File: config.mk
export PLATFORM = ihp-sg13g2
export DESIGN_NAME = instr_assembler
export DESIGN_NICKNAME = d
export VERILOG_FILES = /design/src/rtl/instr_assembler_pkg.sv /design/src/rtl/instr_len_decode.sv /design/src/rtl/instr_assembler.sv
export SDC_FILE = /design/constraint.sdc
export NUM_CORES = 1
export LEC_CHECK = 0
export BUFFER_PORTS_ARGS = -buffer_cell sg13g2_buf_2
export CELL_PAD_IN_SITES_DETAIL_PLACEMENT = 2
export CELL_PAD_IN_SITES_GLOBAL_PLACEMENT = 2
export CORE_UTILIZATION = 42
export CTS_CLUSTER_SIZE = 5
export DETAILED_ROUTE_END_ITERATION = 8
export PLACE_DENSITY_LB_ADDON = 0.1
export SYNTH_ARGS = -nofsm -noshare
export SYNTH_HDL_FRONTEND = slang
export SYNTH_SLANG_ARGS = --single-unit
File: constraint.sdc
create_clock -name clk -period 9.3 [get_ports clk]
set_clock_uncertainty 0.2 [all_clocks]
set_input_delay 0.93 -clock clk [delete_from_list [all_inputs] [get_ports clk]]
set_output_delay 0.93 -clock clk [all_outputs]
set_load 0.03 [all_outputs]
File: src/rtl/instr_assembler_pkg.sv
// rtl/instr_assembler_pkg.sv - shared constants and state type for the instruction assembler
package instr_assembler_pkg;

  // Fetch/decode boundary filler word, driven whenever no instruction is presented
  localparam logic [15:0] NOP_WORD = 16'b0000111100000000;

  // Header bits that encode the number of extension words
  localparam int LEN_BIT_HI = 15;
  localparam int LEN_BIT_LO = 14;

  typedef enum logic {
    ST_HEAD = 1'b0,
    ST_EXT  = 1'b1
  } asm_state_e;

endpackage

File: src/rtl/instr_len_decode.sv
// rtl/instr_len_decode.sv - header length bits to extension word count
module instr_len_decode #(
  parameter int EXT_MAX = 2
) (
  input  logic [1:0] len_bits,
  output logic [1:0] ext_cnt
);

  logic two_ext;

  // hi=0 -> 0, hi=1/lo=0 -> 1, hi=1/lo=1 -> 2 when two extensions are supported, else 1
  always_comb begin
    two_ext = (EXT_MAX >= 2) && len_bits[1] && len_bits[0];
    ext_cnt = {two_ext, len_bits[1] & ~two_ext};
  end

endmodule

File: src/rtl/instr_assembler.sv
// rtl/instr_assembler.sv - collects header + extension words into whole instructions for ID
module instr_assembler
  import instr_assembler_pkg::*;
#(
  parameter int                 WORD_W  = 16,
  parameter int                 EXT_MAX = 2,
  parameter int                 PC_W    = 16,
  parameter logic [WORD_W-1:0]  NOP     = NOP_WORD
) (
  input  logic                      clk,
  input  logic                      reset,
  input  logic                      flush,
  input  logic                      in_valid,
  output logic                      in_ready,
  input  logic [WORD_W-1:0]         word_in,
  input  logic [PC_W-1:0]           pc_in,
  output logic                      out_valid,
  input  logic                      out_ready,
  output logic [WORD_W-1:0]         instr_out,
  output logic [EXT_MAX*WORD_W-1:0] imm_out,
  output logic [1:0]                ext_cnt,
  output logic [PC_W-1:0]           pc_out
);

  localparam int IMM_W = EXT_MAX * WORD_W;

  asm_state_e         state_q, state_d;
  logic [1:0]         ext_n_q, ext_n_d;
  logic [1:0]         ext_left_q, ext_left_d;
  logic [WORD_W-1:0]  hdr_q, hdr_d;
  logic [PC_W-1:0]    hdr_pc_q, hdr_pc_d;
  logic [IMM_W-1:0]   col_q, col_d;

  logic               out_valid_q, out_valid_d;
  logic [WORD_W-1:0]  instr_q, instr_d;
  logic [IMM_W-1:0]   imm_q, imm_d;
  logic [1:0]         ext_cnt_q, ext_cnt_d;
  logic [PC_W-1:0]    pc_out_q, pc_out_d;

  logic [1:0]         hdr_ext;
  logic [1:0]         slot;
  logic [IMM_W-1:0]   col_next;
  logic               accept;

  instr_len_decode #(
    .EXT_MAX (EXT_MAX)
  ) u_len_decode (
    .len_bits (word_in[LEN_BIT_HI:LEN_BIT_LO]),
    .ext_cnt  (hdr_ext)
  );

  // The output register may take a new word whenever it is empty or being drained this cycle
  assign in_ready  = !out_valid_q || out_ready;
  assign out_valid = out_valid_q;
  assign instr_out = instr_q;
  assign imm_out   = imm_q;
  assign ext_cnt   = ext_cnt_q;
  assign pc_out    = pc_out_q;

  // Next state: word collection, instruction completion, drain and flush
  always_comb begin
    state_d     = state_q;
    ext_n_d     = ext_n_q;
    ext_left_d  = ext_left_q;
    hdr_d       = hdr_q;
    hdr_pc_d    = hdr_pc_q;
    col_d       = col_q;
    out_valid_d = out_valid_q;
    instr_d     = instr_q;
    imm_d       = imm_q;
    ext_cnt_d   = ext_cnt_q;
    pc_out_d    = pc_out_q;

    accept = in_valid && in_ready && !flush;
    slot   = ext_n_q - ext_left_q;

    // Drop the incoming word into its extension slot; other slots keep what was collected
    col_next = col_q;
    for (int i = 0; i < EXT_MAX; i++) begin
      if (slot == 2'(i)) begin
        col_next[i*WORD_W +: WORD_W] = word_in;
      end
    end

    // A consumed instruction leaves the output empty unless another completes this edge
    if (out_valid_q && out_ready) begin
      out_valid_d = 1'b0;
      instr_d     = NOP;
    end

    if (flush) begin
      state_d     = ST_HEAD;
      ext_left_d  = 2'd0;
      out_valid_d = 1'b0;
      instr_d     = NOP;
    end else if (accept) begin
      case (state_q)
        ST_HEAD: begin
          if (hdr_ext == 2'd0) begin
            out_valid_d = 1'b1;
            instr_d     = word_in;
            imm_d       = '0;
            ext_cnt_d   = 2'd0;
            pc_out_d    = pc_in;
          end else begin
            hdr_d      = word_in;
            hdr_pc_d   = pc_in;
            ext_n_d    = hdr_ext;
            ext_left_d = hdr_ext;
            col_d      = '0;
            state_d    = ST_EXT;
          end
        end
        ST_EXT: begin
          col_d      = col_next;
          ext_left_d = ext_left_q - 2'd1;
          if (ext_left_q == 2'd1) begin
            out_valid_d = 1'b1;
            instr_d     = hdr_q;
            imm_d       = col_next;
            ext_cnt_d   = ext_n_q;
            pc_out_d    = hdr_pc_q;
            state_d     = ST_HEAD;
          end
        end
        default: state_d = ST_HEAD;
      endcase
    end
  end

  // State, collect and output registers
  always_ff @(posedge clk or posedge reset) begin
    if (reset) begin
      state_q     <= ST_HEAD;
      ext_n_q     <= 2'd0;
      ext_left_q  <= 2'd0;
      hdr_q       <= '0;
      hdr_pc_q    <= '0;
      col_q       <= '0;
      out_valid_q <= 1'b0;
      instr_q     <= NOP;
      imm_q       <= '0;
      ext_cnt_q   <= 2'd0;
      pc_out_q    <= '0;
    end else begin
      state_q     <= state_d;
      ext_n_q     <= ext_n_d;
      ext_left_q  <= ext_left_d;
      hdr_q       <= hdr_d;
      hdr_pc_q    <= hdr_pc_d;
      col_q       <= col_d;
      out_valid_q <= out_valid_d;
      instr_q     <= instr_d;
      imm_q       <= imm_d;
      ext_cnt_q   <= ext_cnt_d;
      pc_out_q    <= pc_out_d;
    end
  end

endmodule

[Yosys cells after proc, flatten, opt, wreduce, memory -nomap -nowiden]
Cells that the tools add are included.
Word-level totals
  bits in registers: 136
  input bits: 37
  output and inout port bits: 68
  word-level logic and storage cells: 72
Cells by class
  add/sub/neg operators: 2
  equality and inequality tests: 6
  muxes and demuxes: 34
  bitwise gates (word level): 5
  reduce and logical (&&, ||, !) cells: 14
Operator list (count)
  $mux 16: 9
  $pmux 32 s2: 2
  $mux 32: 3
  $pmux 16 s2: 2
  $mux 2: 5
  $mux 1: 9
  $pmux 2 s2: 2
  $reduce_and 4->1: 2
  $eq 2x1->1 const B: 2
  $logic_and 1x1->1: 4
  $logic_not 2->1: 2
  $ne 2x2->1 const B: 2
  $not 1->1: 4
  $pmux 1 s2: 2
  $ne 3x3->1 const B: 1
  $reduce_and 3->1: 1
  $logic_not 1->1: 2
  $ne 2x1->1 const B: 1
  $reduce_and 2->1: 1
  $reduce_bool 2->1: 1
  $sub 2x1->2 const B: 1
  $sub 2x2->2: 1
  $and 1x1->1: 1
  $logic_or 1x1->1: 1

[Depth between registers and ports, before layout]
Gate-level depths: netlist of the first run.
  depth after elaboration: 8
  gate-level depth with buffers: 8
  gate-level depth less buffers: 5

[Hierarchy]
Synthesis of the first run repeated with hierarchy kept, for this count alone.
Unflattened totals
  cells, all modules: 701
  area, all modules: 12555.5 µm²
Modules (own cells, without submodules)
  instr_assembler: times used 1, cells an instance 698, area an instance 12526.5 µm², sequential area each 6662.5 µm²
  instr_len_decode: times used 1, cells an instance 3, area an instance 29.0 µm², sequential area each 0.0 µm²

[Worst setup path before layout of the first run]
OpenSTA, ideal clock, no wires.
  kind: input to output
  from: input out_ready
  to: output in_ready
  data arrival time: 1.337 ns
  required time: 8.170 ns
  setup slack: 6.833 ns
  stages: 4
  path buffers: 2
  path through: nor2b_1 > buf_2 > inv_2 > buf_1
On the way
  word-level cells in the longest chain between the ends: 1
RTL lines
  start: declaration: line instr_assembler.sv:18  | input logic out_ready,
  $logic_or 1x1->1: line instr_assembler.sv:53  | assign in_ready = !out_valid_q || out_ready;
  end: declaration: line instr_assembler.sv:14  | output logic in_ready,
Every way passes these cells.

[Worst setup path in the final report of the first run]
  from: input flush
  to: register hdr_q[7]
On the way
  word-level cells in the longest chain between the ends: 3
  elaborated cells between the ends (all ways): 4
  classes of those cells: bitwise (1); reduce/logical (3)
RTL lines
  start: declaration: line instr_assembler.sv:12  | input logic flush,
  $logic_not 1->1: line instr_assembler.sv:74  | accept = in_valid && in_ready && !flush;
  $logic_and 1x1->1: line instr_assembler.sv:74
  $reduce_and 4->1 (no source line) *
  end signal: assignment: line instr_assembler.sv:149  | hdr_q <= hdr_d;
  end: declaration: line instr_assembler.sv:30  | logic [WORD_W-1:0] hdr_q, hdr_d;
Every way passes the cells marked *; elsewhere a longest branch is shown, timed or not.
A chain may end at the register's enable or synchronous reset.

==> results by group, run 1 <==
Power
  • Pwr Density: around 130 mW/mm^2
  • Internal: approximately 0.0015 W
  • Clock power share: a little under two fifths
  • P_sw: 0.0003978 W
  • Power share of the sequential group: between 50% and 60%
  • Switching share of power: about a fifth
  • Pwr Total: around 0.0019 W
  • Combinational power share: 12.3%
  • Max rail drop VDD: ~1500 uV
  • Pleak: between 900 and 1000 nW

Min path
  • HP Class: reg2reg
  • Hold Startpoint: hdr_q[8]$_DFFE_PP0P_

CTS
  • Sink Count: 136
  • CTS resizes: 0
  • Clk buf depth: 3
  • TritonCTS Buffers: 49
  • Post-CTS Repair Setup Buffers: 0
  • Hold_buf cts: 0
  • Worst-path clk slew: 0.03 ns
  • Clock root cell: buf_8
  • Htree depth: 5
  • Skew-Pair Late Insertion Delay: 0.37 ns
  • CTS tree: built

Critical path
  • WP data arrival: roughly 2.7 ns
  • Cell mode on critical path: buf_1
  • Crit path buffers/inverters: 5
  • Critical path's largest stage delay: roughly 0.43 ns
  • Critical path data required time: ~9.4 ns
  • CP Launch Point: flush
  • Critical path type: in2reg
  • Top delay family on crit path: buffers and inverters
  • Critical Path Fanout Max: 8
  • CP endpoint kind: register
  • Crit-path cells: buf_2, buf_1, nor2b_1, nand4_1, buf_1, buf_1, buf_1, mux2_1
  • R2R Path Start: state_q$_DFFE_PP0P_
  • Startpoint class of the critical path: input pin
  • Slowest-stage cell, CP: nand4_1

Status
  • Status: finished with violations
  • Failing checks: max-fanout violations

Place
  • HPWL Detailed: 21250 um
  • Post-Place Cells: between 700 and 800
  • Port Buffers: roughly 100
  • GP Congestion: 0.5086

Drt
  • DR WL Metal3: between 10000 and 15000 um
  • Count of TritonRoute iterations in the first routing pass: 4
  • DR DRC count: 0
  • Vias per cell: about 6.4
  • Via count: 5346
  • DR iter-0 viols: around 230
  • Final antenna-violating net count: 0
  • Metal4 routed WL: 591 um
  • Routed len/inst: 33.99 um
  • Top Layer Used: Metal4
  • DRT Metal2 WL: 15620 um
  • Total Wirelength: approximately 28000 um

STA
  • Slew headroom: 79.81%
  • Fmax: slightly below 400 MHz
  • Max-fanout violation count: 1
  • Final critical-path required period: around 2.6 ns
  • Setup-failing EPs final: 0
  • Max-slew violations: 0
  • Post-route setup TNS: 0 ns
  • Final hold slack: approximately 0.083 ns
  • Unrepaired setup endpoints after global routing: false
  • Worst-margin pin slew: 0.5063 ns
  • Period utilization: about 28%
  • Hold Fails Final Rpt: 0

Synth
  • Share of the synthesized area in the top cell type: approximately 55%
  • Sequential share of the synthesized area: between 50% and 60%
  • Synth cell types: 31
  • Main synth FF type: dfrbpq_1
  • #FFs+latches synth: between 100 and 150
  • Mean Syn Cell Area: roughly 19 um^2
  • Most common cell in the synthesized netlist: dfrbpq_1
  • Post-synth top area cell: dfrbpq_1
  • Synth Warn #: 1
  • Mapped Area: about 0.012 mm^2
  • Top post-synthesis cells by count: dfrbpq_1, nand3_1, mux2_1, a21o_1, a21oi_1
  • Syn Inst Count: 639
  • Post-Syn Nets: 676
  • Top post-synthesis cells by area: dfrbpq_1, mux2_1, nand3_1, a21o_1, nand4_1

GRT
  • Tot GR Track Use: a little under a tenth
  • Largest net degree at the start of global routing: 17
  • First-pass GRT wire length: approximately 44000 um
  • Vias in the first global route: about 6000
  • GRT overflow: 0
  • Initial antenna violation count: 0

Floorplan
  • Core area: ~0.028 mm^2
  • Die X-Extent: 204.2 um
  • Die Area: 0.04168 mm^2
  • FP Rows: 44
  • Initial Util: between 40% and 50%
  • Die Height: just over 200 um
  • Tap cell count: 0
  • Number of placed I/O pins: about 110

Cells and area
  • Layout Cells excl Fill: 829
  • Register area: between 0.006 and 0.007 mm^2
  • Nets: 860
  • # diodes: 0
  • Area Overhead vs Synth: 20.12%
  • Ratio of cells with drive above 1 in the final layout: 19.18%
  • Area of the multi-input gates: around 0.0045 mm^2
  • Fill cell count: between 1500 and 2000

Job
  • Max Cap Viol: 0
## kinds of logic after synthesis
| logic type | share of synthesized area, % |
|---|---|
| AND/OR/NAND/NOR | 19.76 |
| flip-flops | 55.44 |
| AO/OA/AOI/OAI | 9.585 |
| buffers and inverters | 7.156 |
| multiplexers | 7.699 |
| XOR/XNOR | 0.3623 |
## per-stage QoR
step | utilization, % | worst slack [ns] | cell area (um^2)
3_3_place_gp | 46.00 | 6.471 | 12890
6_report | 51.52 | 6.702 | 14440
4_1_cts | 51.52 | 6.731 | 14440
3_5_place_dp | 46.00 | 6.345 | 12890
2_1_floorplan | - | 5.640 | 12020
5_1_grt | 51.52 | 6.550 | 14440
## per-layer routing
layer	vias up	global-route usage (%)
Metal1	2724	-
Metal2	2561	23.90
Metal3	61	13.80
Metal4	0	0.2136
Metal5	-	0
## registers in the layout, summed over array words and instances, names as in the netlist
| signal | count |
|---|---|
| hdr_q | 16 |
| col_q | 32 |
| ext_left_q | 2 |
| imm_out | 32 |
| hdr_pc_q | 16 |
| out_valid | 1 |
| ext_cnt | 2 |
| state_q | 1 |
| ext_n_q | 2 |
| pc_out | 16 |
| instr_out | 16 |
## layout make-up
type / instances / share of cell area [%]
sequential: 136 / 46.15
multi-input combinational: 417 / 31.14
clock buffer: 49 / 10.42
inverter: 27 / 1.031
timing repair buffer: 192 / 10.96
clock inverter: 8 / 0.3016
## layout by cell type, fill, tap and decap left out
cell,instances
mux2_1,51
buf_2,104
nor2b_1,22
nand3_1,94
inv_2,1
nand2_2,1
and3_1,1
dfrbpq_1,136
nor4_1,1
nor3_2,2
nand2b_2,1
or2_1,1
nand2b_1,19
nand4_1,32
and4_1,9
o21ai_1,22
nor2_1,19
a21o_1,41
nand2_1,28
and2_1,19
a221oi_1,3
buf_8,33
nor2_2,1
buf_16,16
a22oi_1,4
nand3b_1,3
buf_1,88
inv_1,34
xnor2_1,3
nor3_1,2
a21oi_1,38
## power groups by stage
stage               logic, W  clock network (W)  registers, W
floorplan           0.000153                  0      0.000992
global placement    0.000230                  0      0.000972
detailed placement  0.000239                  0      0.000976
CTS                 0.000242           0.000734      0.000972
global route        0.000263           0.000762      0.000980
finish              0.000239           0.000728      0.000971
## final timing paths
kind | end | slack [ns] | depth (start not counted)
setup / recovery | hdr_q[7]$_DFFE_PP0P_ | 6.70 | 8
hold / removal | instr_out[8]$_DFF_PP1_ | 0.08 | 1
setup reg to reg | pc_out[9]$_DFFE_PP0P_ | 7.00 | 8
hold reg to reg | instr_out[8]$_DFF_PP1_ | 0.08 | 1
max in group asynchronous | hdr_q[7]$_DFFE_PP0P_ | 7.15 | 6
min in group asynchronous | col_q[10]$_DFFE_PP0P_ | 0.71 | 2
No activity file was read; power rests on OpenSTA's default activity.
==> run 2, diff against run 1 <==
Settings changed: CORE_UTILIZATION 42 to 39.
Clock period 9.3 ns to 2.4 ns, I/O delays scaled along.
==> results by group, run 2 (same netlist as run 1, synthesis figures left out) <==
STA
  • Hold Fails Final Rpt: 0 (unchanged)
  • Post-route setup TNS: 0 ns (unchanged)
  • Setup-failing EPs final: 0 (unchanged)
  • Final critical-path required period: between 2 and 2.5 ns
  • Unrepaired setup endpoints after global routing: false
  • Max-fanout violation count: 1 (unchanged)
  • Slew headroom: 78.89% (-0.92 points)
  • Fmax: between 400 and 500 MHz
  • Max-slew violations: 0 (unchanged)
  • Worst-margin pin slew: 0.5292 ns (+0.02294 ns)
  • Period utilization: around 84%

CTS
  • Worst-path clk slew: 0.03 ns (about the same)
  • Clk buf depth: 3 (unchanged)
  • CTS tree: built
  • TritonCTS Buffers: 49 (unchanged)
  • Post-CTS Repair Setup Buffers: 0 (unchanged)
  • Sink Count: 136 (unchanged)
  • Htree depth: 5 (unchanged)
  • Skew-Pair Late Insertion Delay: 0.37 ns (about the same)
  • Clock root cell: buf_8

Place
  • Port Buffers: 104 (unchanged)
  • HPWL Detailed: 21220 um (-0.16%)
  • Area post-placement: 0.01298 mm^2 (+0.72%)
  • GP Congestion: 0.5092 (+0.12%)
  • Post-Place Cells: 783 (+1.4%)

Cells and area
  • # diodes: 0 (unchanged)
  • Most common cell after layout, fill and taps aside: dfrbpq_1
  • Nets: 906 (+5.3%)
  • Fill cell count: 1881 (+12%)
  • Area of the multi-input gates: 0.004496 mm^2 (unchanged)
  • Most frequent cells in the layout: dfrbpq_1, buf_2, buf_1
  • Ratio of cells with drive above 1 in the final layout: 18.63% (-0.55 points)
  • Layout Cells excl Fill: 875 (+5.5%)
  • Post-route cell area: 0.01510 mm^2 (+4.6%)
  • Area Overhead vs Synth: 25.65%
  • Register area: 0.006662 mm^2 (unchanged)

GRT
  • Vias in the first global route: 6300 (+4.5%)
  • Initial antenna violation count: 0 (unchanged)
  • First-pass GRT wire length: 44960 um (+1.6%)
  • Tot GR Track Use: 8.712% (-0.48 points)
  • GRT overflow: 0 (unchanged)
  • Largest net degree at the start of global routing: 17 (unchanged)

Power
  • Clock power share: 37.4% (-0.2 points)
  • Switching share of power: 20.46% (-0.066 points)
  • Pwr Total: 0.007546 W (+290%)
  • Pleak: 1051 nW (+12%)
  • P_sw: 0.001544 W (+290%)
  • Power share of the sequential group: 49.8% (-0.3 points)
  • Internal: 0.006001 W (+290%)
  • Pwr Density: 499.7 mW/mm^2 (+270%)
  • Combinational power share: 12.8% (+0.5 points)
  • Max rail drop VDD: 9484 uV (+530%)

Drt
  • DR iter-0 viols: 228 (-2.1%)
  • DR DRC count: 0 (unchanged)
  • Final antenna-violating net count: 0 (unchanged)
  • Via count: 5518 (+3.2%)
  • Count of TritonRoute iterations in the first routing pass: 4 (unchanged)
  • Vias per cell: 6.306 (-2.2%)
  • Total Wirelength: 28350 um (+0.60%)
  • Routed len/inst: 32.40 um (-4.7%)

Floorplan
  • Die X-Extent: 210.5 um (+3.1%)
  • Die Area: 0.04433 mm^2 (+6.4%)
  • Tap cell count: 0 (unchanged)
  • Die Height: 210.5 um (+3.1%)
  • Initial Util: 39.45% (-3.4 points)
  • Core area: 0.03046 mm^2 (+8.7%)
  • Number of placed I/O pins: 105 (unchanged)
  • FP Rows: 46 (+4.5%)

Critical path
  • Critical path type: in2reg
  • Startpoint class of the critical path: input pin
  • Critical path data required time: 2.45 ns (-6.90 ns)
  • Critical Path Fanout Max: 8 (unchanged)
  • WP data arrival: 2.08 ns (-0.57 ns)
  • CP endpoint kind: register

Status
  • Status: finished with violations
  • Failing checks: max-fanout violations

Min path
  • HP Class: in2reg

Job
  • Max Cap Viol: 0 (unchanged)
==> run 2: changes by cell type in the layout (fill, tap and decap cells not counted) <==
cell / previous run / this run
inv_2: 1 / 2
buf_4: 0 / 1
dlygate4sd3_1: 0 / 35
inv_1: 34 / 33
buf_1: 88 / 96
buf_2: 104 / 106
==> run 2: final cells by class <==
class                      instances  share of cell area, %
clock inverter                     8                 0.2884
timing repair buffer             238                  14.86
sequential                       136                  44.12
clock buffer                      49                  9.960
multi-input combinational        417                  29.77
inverter                          27                 0.9972
==> run 2: final timing paths <==
kind | slack (ns) | endpoint | depth (start not counted) | startpoint
min in group asynchronous | 0.29 | imm_out[31]$_DFFE_PP0P_ | 3 | reset
worst max-delay path | 0.37 | hdr_pc_q[7]$_DFFE_PP0P_ | 6 | in_valid
max in group asynchronous | 0.95 | imm_out[22]$_DFFE_PP0P_ | 6 | reset
worst min register to register | 0.08 | hdr_q[14]$_DFFE_PP0P_ | 2 | hdr_q[14]$_DFFE_PP0P_
worst max register to register | 0.46 | hdr_pc_q[7]$_DFFE_PP0P_ | 6 | out_valid$_DFF_PP0_
worst min-delay path | 0.05 | imm_out[31]$_DFFE_PP0P_ | 3 | word_in[15]
==> run 2: timing repair <==
action,CTS,global route
resized for setup,0,0
hold buffers,35,0
hold endpoints to repair,106,0
==> run 2: power groups by stage <==
stage	combinational, W	sequential (W)	clock [W]
global route	0.00107	0.00379	0.00297
CTS	0.000981	0.00376	0.00285
global placement	0.000909	0.00376	0
finish	0.000965	0.00376	0.00282
detailed placement	0.000936	0.00378	0
floorplan	0.000592	0.00383	0
==> run 2: layer usage <==
metal / track usage (%) / part of all wire (%) / wire length (um) / vias up
Metal1: - / - / - / 2808
Metal2: 21.76 / 54 / 15430 / 2658
Metal3: 13.76 / 44 / 12510 / 52
Metal4: 0.2196 / 1.4 / 406 / 0
Metal5: 0 / 0 / 0 / -
==> run 2: critical path, stage by stage <==
cell and delay (ns):
dlygate4sd3_1 0.37, buf_2 0.10, nor2b_1 0.33, nand4_1 0.54, buf_1 0.30, mux2_1 0.19
==> run 2: through the flow <==
| step | worst slack [ns] | hold slack [ns] | util [%] |
|---|---|---|---|
| 2_1_floorplan | 0.5647 | 0.05867 | - |
| 3_3_place_gp | 0.4566 | 0.07347 | 42.61 |
| 3_5_place_dp | 0.3572 | 0.07854 | 42.61 |
| 4_1_cts | 0.4058 | 0.04388 | 49.57 |
| 5_1_grt | 0.2633 | 0.04783 | 49.57 |
| 6_report | 0.3742 | 0.05499 | 49.57 |
==> run 3, diff against run 2 <==
Settings changed: CORE_UTILIZATION 39 to 35.
Clock period 2.4 ns to 1.7 ns, I/O delays scaled along.
==> results by group, run 3 (same netlist as run 1, synthesis figures left out) <==
STA
  • Unrepaired setup endpoints after global routing: false
  • Hold Fails Final Rpt: 0 (unchanged)
  • Period utilization: 92.83%
  • Max-slew violations: 0 (unchanged)
  • Worst-margin pin slew: 0.3070 ns (-0.2222 ns)
  • Max-fanout violation count: 1 (unchanged)
  • Fmax: about 630 MHz
  • Post-route setup TNS: 0 ns (unchanged)
  • Final critical-path required period: between 1.5 and 2 ns
  • Setup-failing EPs final: 0 (unchanged)
  • Slew headroom: 87.75% (+8.9 points)

CTS
  • CTS tree: built
  • Sink Count: 136 (unchanged)
  • Clock root cell: buf_8
  • Clk buf depth: 3 (unchanged)
  • TritonCTS Buffers: 49 (unchanged)
  • Worst-path clk slew: 0.03 ns (about the same)
  • Htree depth: 5 (unchanged)
  • Skew-Pair Late Insertion Delay: 0.37 ns (about the same)

Critical path
  • Top delay family on crit path: buffers and inverters
  • Reg2Reg Setup Slack: 0.13 ns (-0.33 ns)
  • Crit-path cells: dlygate4sd3_1, buf_2, nor2b_1, nand4_1, buf_8, buf_1, mux2_1
  • Startpoint class of the critical path: input pin
  • Critical Path Fanout Max: 8 (unchanged)
  • Slowest-stage cell, CP: dlygate4sd3_1
  • Critical path type: in2reg
  • WP data arrival: 1.63 ns (-0.45 ns)
  • CP endpoint kind: register
  • Critical path data required time: 1.75 ns (-0.70 ns)
  • Critical path's largest stage delay: 0.36 ns (-0.18 ns)
  • Crit path buffers/inverters: 4 (+1)

Floorplan
  • Core area: 0.03353 mm^2 (+10%)
  • Initial Util: 35.84% (-3.6 points)
  • Die X-Extent: 220.3 um (+4.6%)
  • FP Rows: 48 (+4.3%)
  • Die Area: 0.04853 mm^2 (+9.5%)
  • Die Height: 220.3 um (+4.6%)
  • Number of placed I/O pins: 105 (unchanged)
  • Tap cell count: 0 (unchanged)

Cells and area
  • Area Overhead vs Synth: 27.99%
  • Final Util: 45.88% (-3.7 points)
  • Nets: 927 (+2.3%)
  • Most frequent cells in the layout: dfrbpq_1, buf_2, buf_1
  • # diodes: 0 (unchanged)
  • Ratio of cells with drive above 1 in the final layout: 20.65% (+2.0 points)
  • Post-route cell area: 0.01538 mm^2 (+1.9%)
  • Most common cell after layout, fill and taps aside: dfrbpq_1

Drt
  • Count of TritonRoute iterations in the first routing pass: 4 (unchanged)
  • Via count: 5505 (-0.24%)
  • Final antenna-violating net count: 0 (unchanged)
  • Vias per cell: 6.144 (-2.6%)
  • DR DRC count: 0 (unchanged)
  • Total Wirelength: 29550 um (+4.2%)
  • DR iter-0 viols: 196 (-14%)
  • Routed len/inst: 32.98 um (+1.8%)

Status
  • Failing checks: max-fanout violations
  • Status: finished with violations

GRT
  • Vias in the first global route: 6271 (-0.46%)
  • Initial antenna violation count: 0 (unchanged)
  • First-pass GRT wire length: 45840 um (+1.9%)
  • Largest net degree at the start of global routing: 17 (unchanged)
  • GRT overflow: 0 (unchanged)
  • Tot GR Track Use: 8.246% (-0.47 points)

Power
  • Max rail drop VDD: 18070 uV (+91%)
  • Pleak: 1222 nW (+16%)
  • Pwr Density: 696.9 mW/mm^2 (+39%)

Place
  • Port Buffers: 104 (unchanged)
  • GP Congestion: 0.5026 (-1.3%)
  • Area post-placement: 0.01321 mm^2 (+1.7%)
  • HPWL Detailed: 22040 um (+3.9%)

Min path
  • HP Class: reg2reg

Job
  • Max Cap Viol: 0 (unchanged)
-- run 3: cell count changes in the layout (fill, tap and decap cells not counted), sizes merged --
cell,change
buf,+20
dlygate4sd3,+1
-- run 3: cell type report --
type	count	area [um^2]
clock buffer	49	1504
clock inverter	8	43.55
fill	2124	18150
inverter	27	154.2
multi-input combinational	417	4500
sequential	136	6662
timing repair buffer	259	2518
-- run 3: routing by layer --
layer | vias to the layer above | track usage, % | routed length [um] | part of all wire [%]
Metal1 | 2855 | - | - | -
Metal2 | 2585 | 21.06 | 16460 | 56
Metal3 | 65 | 12.78 | 12810 | 43
Metal4 | 0 | 0 | 278 | 0.94
Metal5 | - | 0 | 0 | 0
-- run 3: worst paths after layout --
| path | from | endpoint | cells after the start |
|---|---|---|---|
| max in group asynchronous | reset | imm_out[4]$_DFFE_PP0P_ | 5 |
| min in group asynchronous | reset | col_q[9]$_DFFE_PP0P_ | 3 |
| worst min register to register | hdr_q[8]$_DFFE_PP0P_ | instr_out[8]$_DFF_PP1_ | 1 |
| worst min-delay path | hdr_q[8]$_DFFE_PP0P_ | instr_out[8]$_DFF_PP1_ | 1 |
| worst max-delay path | in_valid | hdr_q[6]$_DFFE_PP0P_ | 7 |
| worst max register to register | ext_left_q[1]$_DFFE_PP0P_ | imm_out[27]$_DFFE_PP0P_ | 8 |
-- run 3: through the flow --
stage | cells | power (W) | hold WS (ns) | worst slack (ns)
final | 896 | 0.01072 | 0.08628 | 0.1219
after detailed placement | 800 | 0.006721 | 0.08460 | 0.1079
after CTS | 894 | 0.01079 | 0.09181 | 0.05987
after global placement | 800 | 0.006651 | 0.07608 | 0.1597
after global routing | 896 | 0.01112 | 0.09951 | 0.01289
after floorplan | 639 | 0.006238 | 0.05867 | 0.3642
-- run 3: timing repair --
action / CTS / global route
endpoints found under the hold margin: 131 / 0
gates resized for setup: 2 / 4
setup buffers: 1 / 2
hold buffers: 36 / 0
pin swaps: 0 / 1
setup endpoints to repair: 1 / 9
-- run 3: power by group --
part           switching, W  internal [W]
clock network       0.00119       0.00280
logic              0.000779      0.000644
registers          0.000234       0.00507
total               0.00220       0.00852
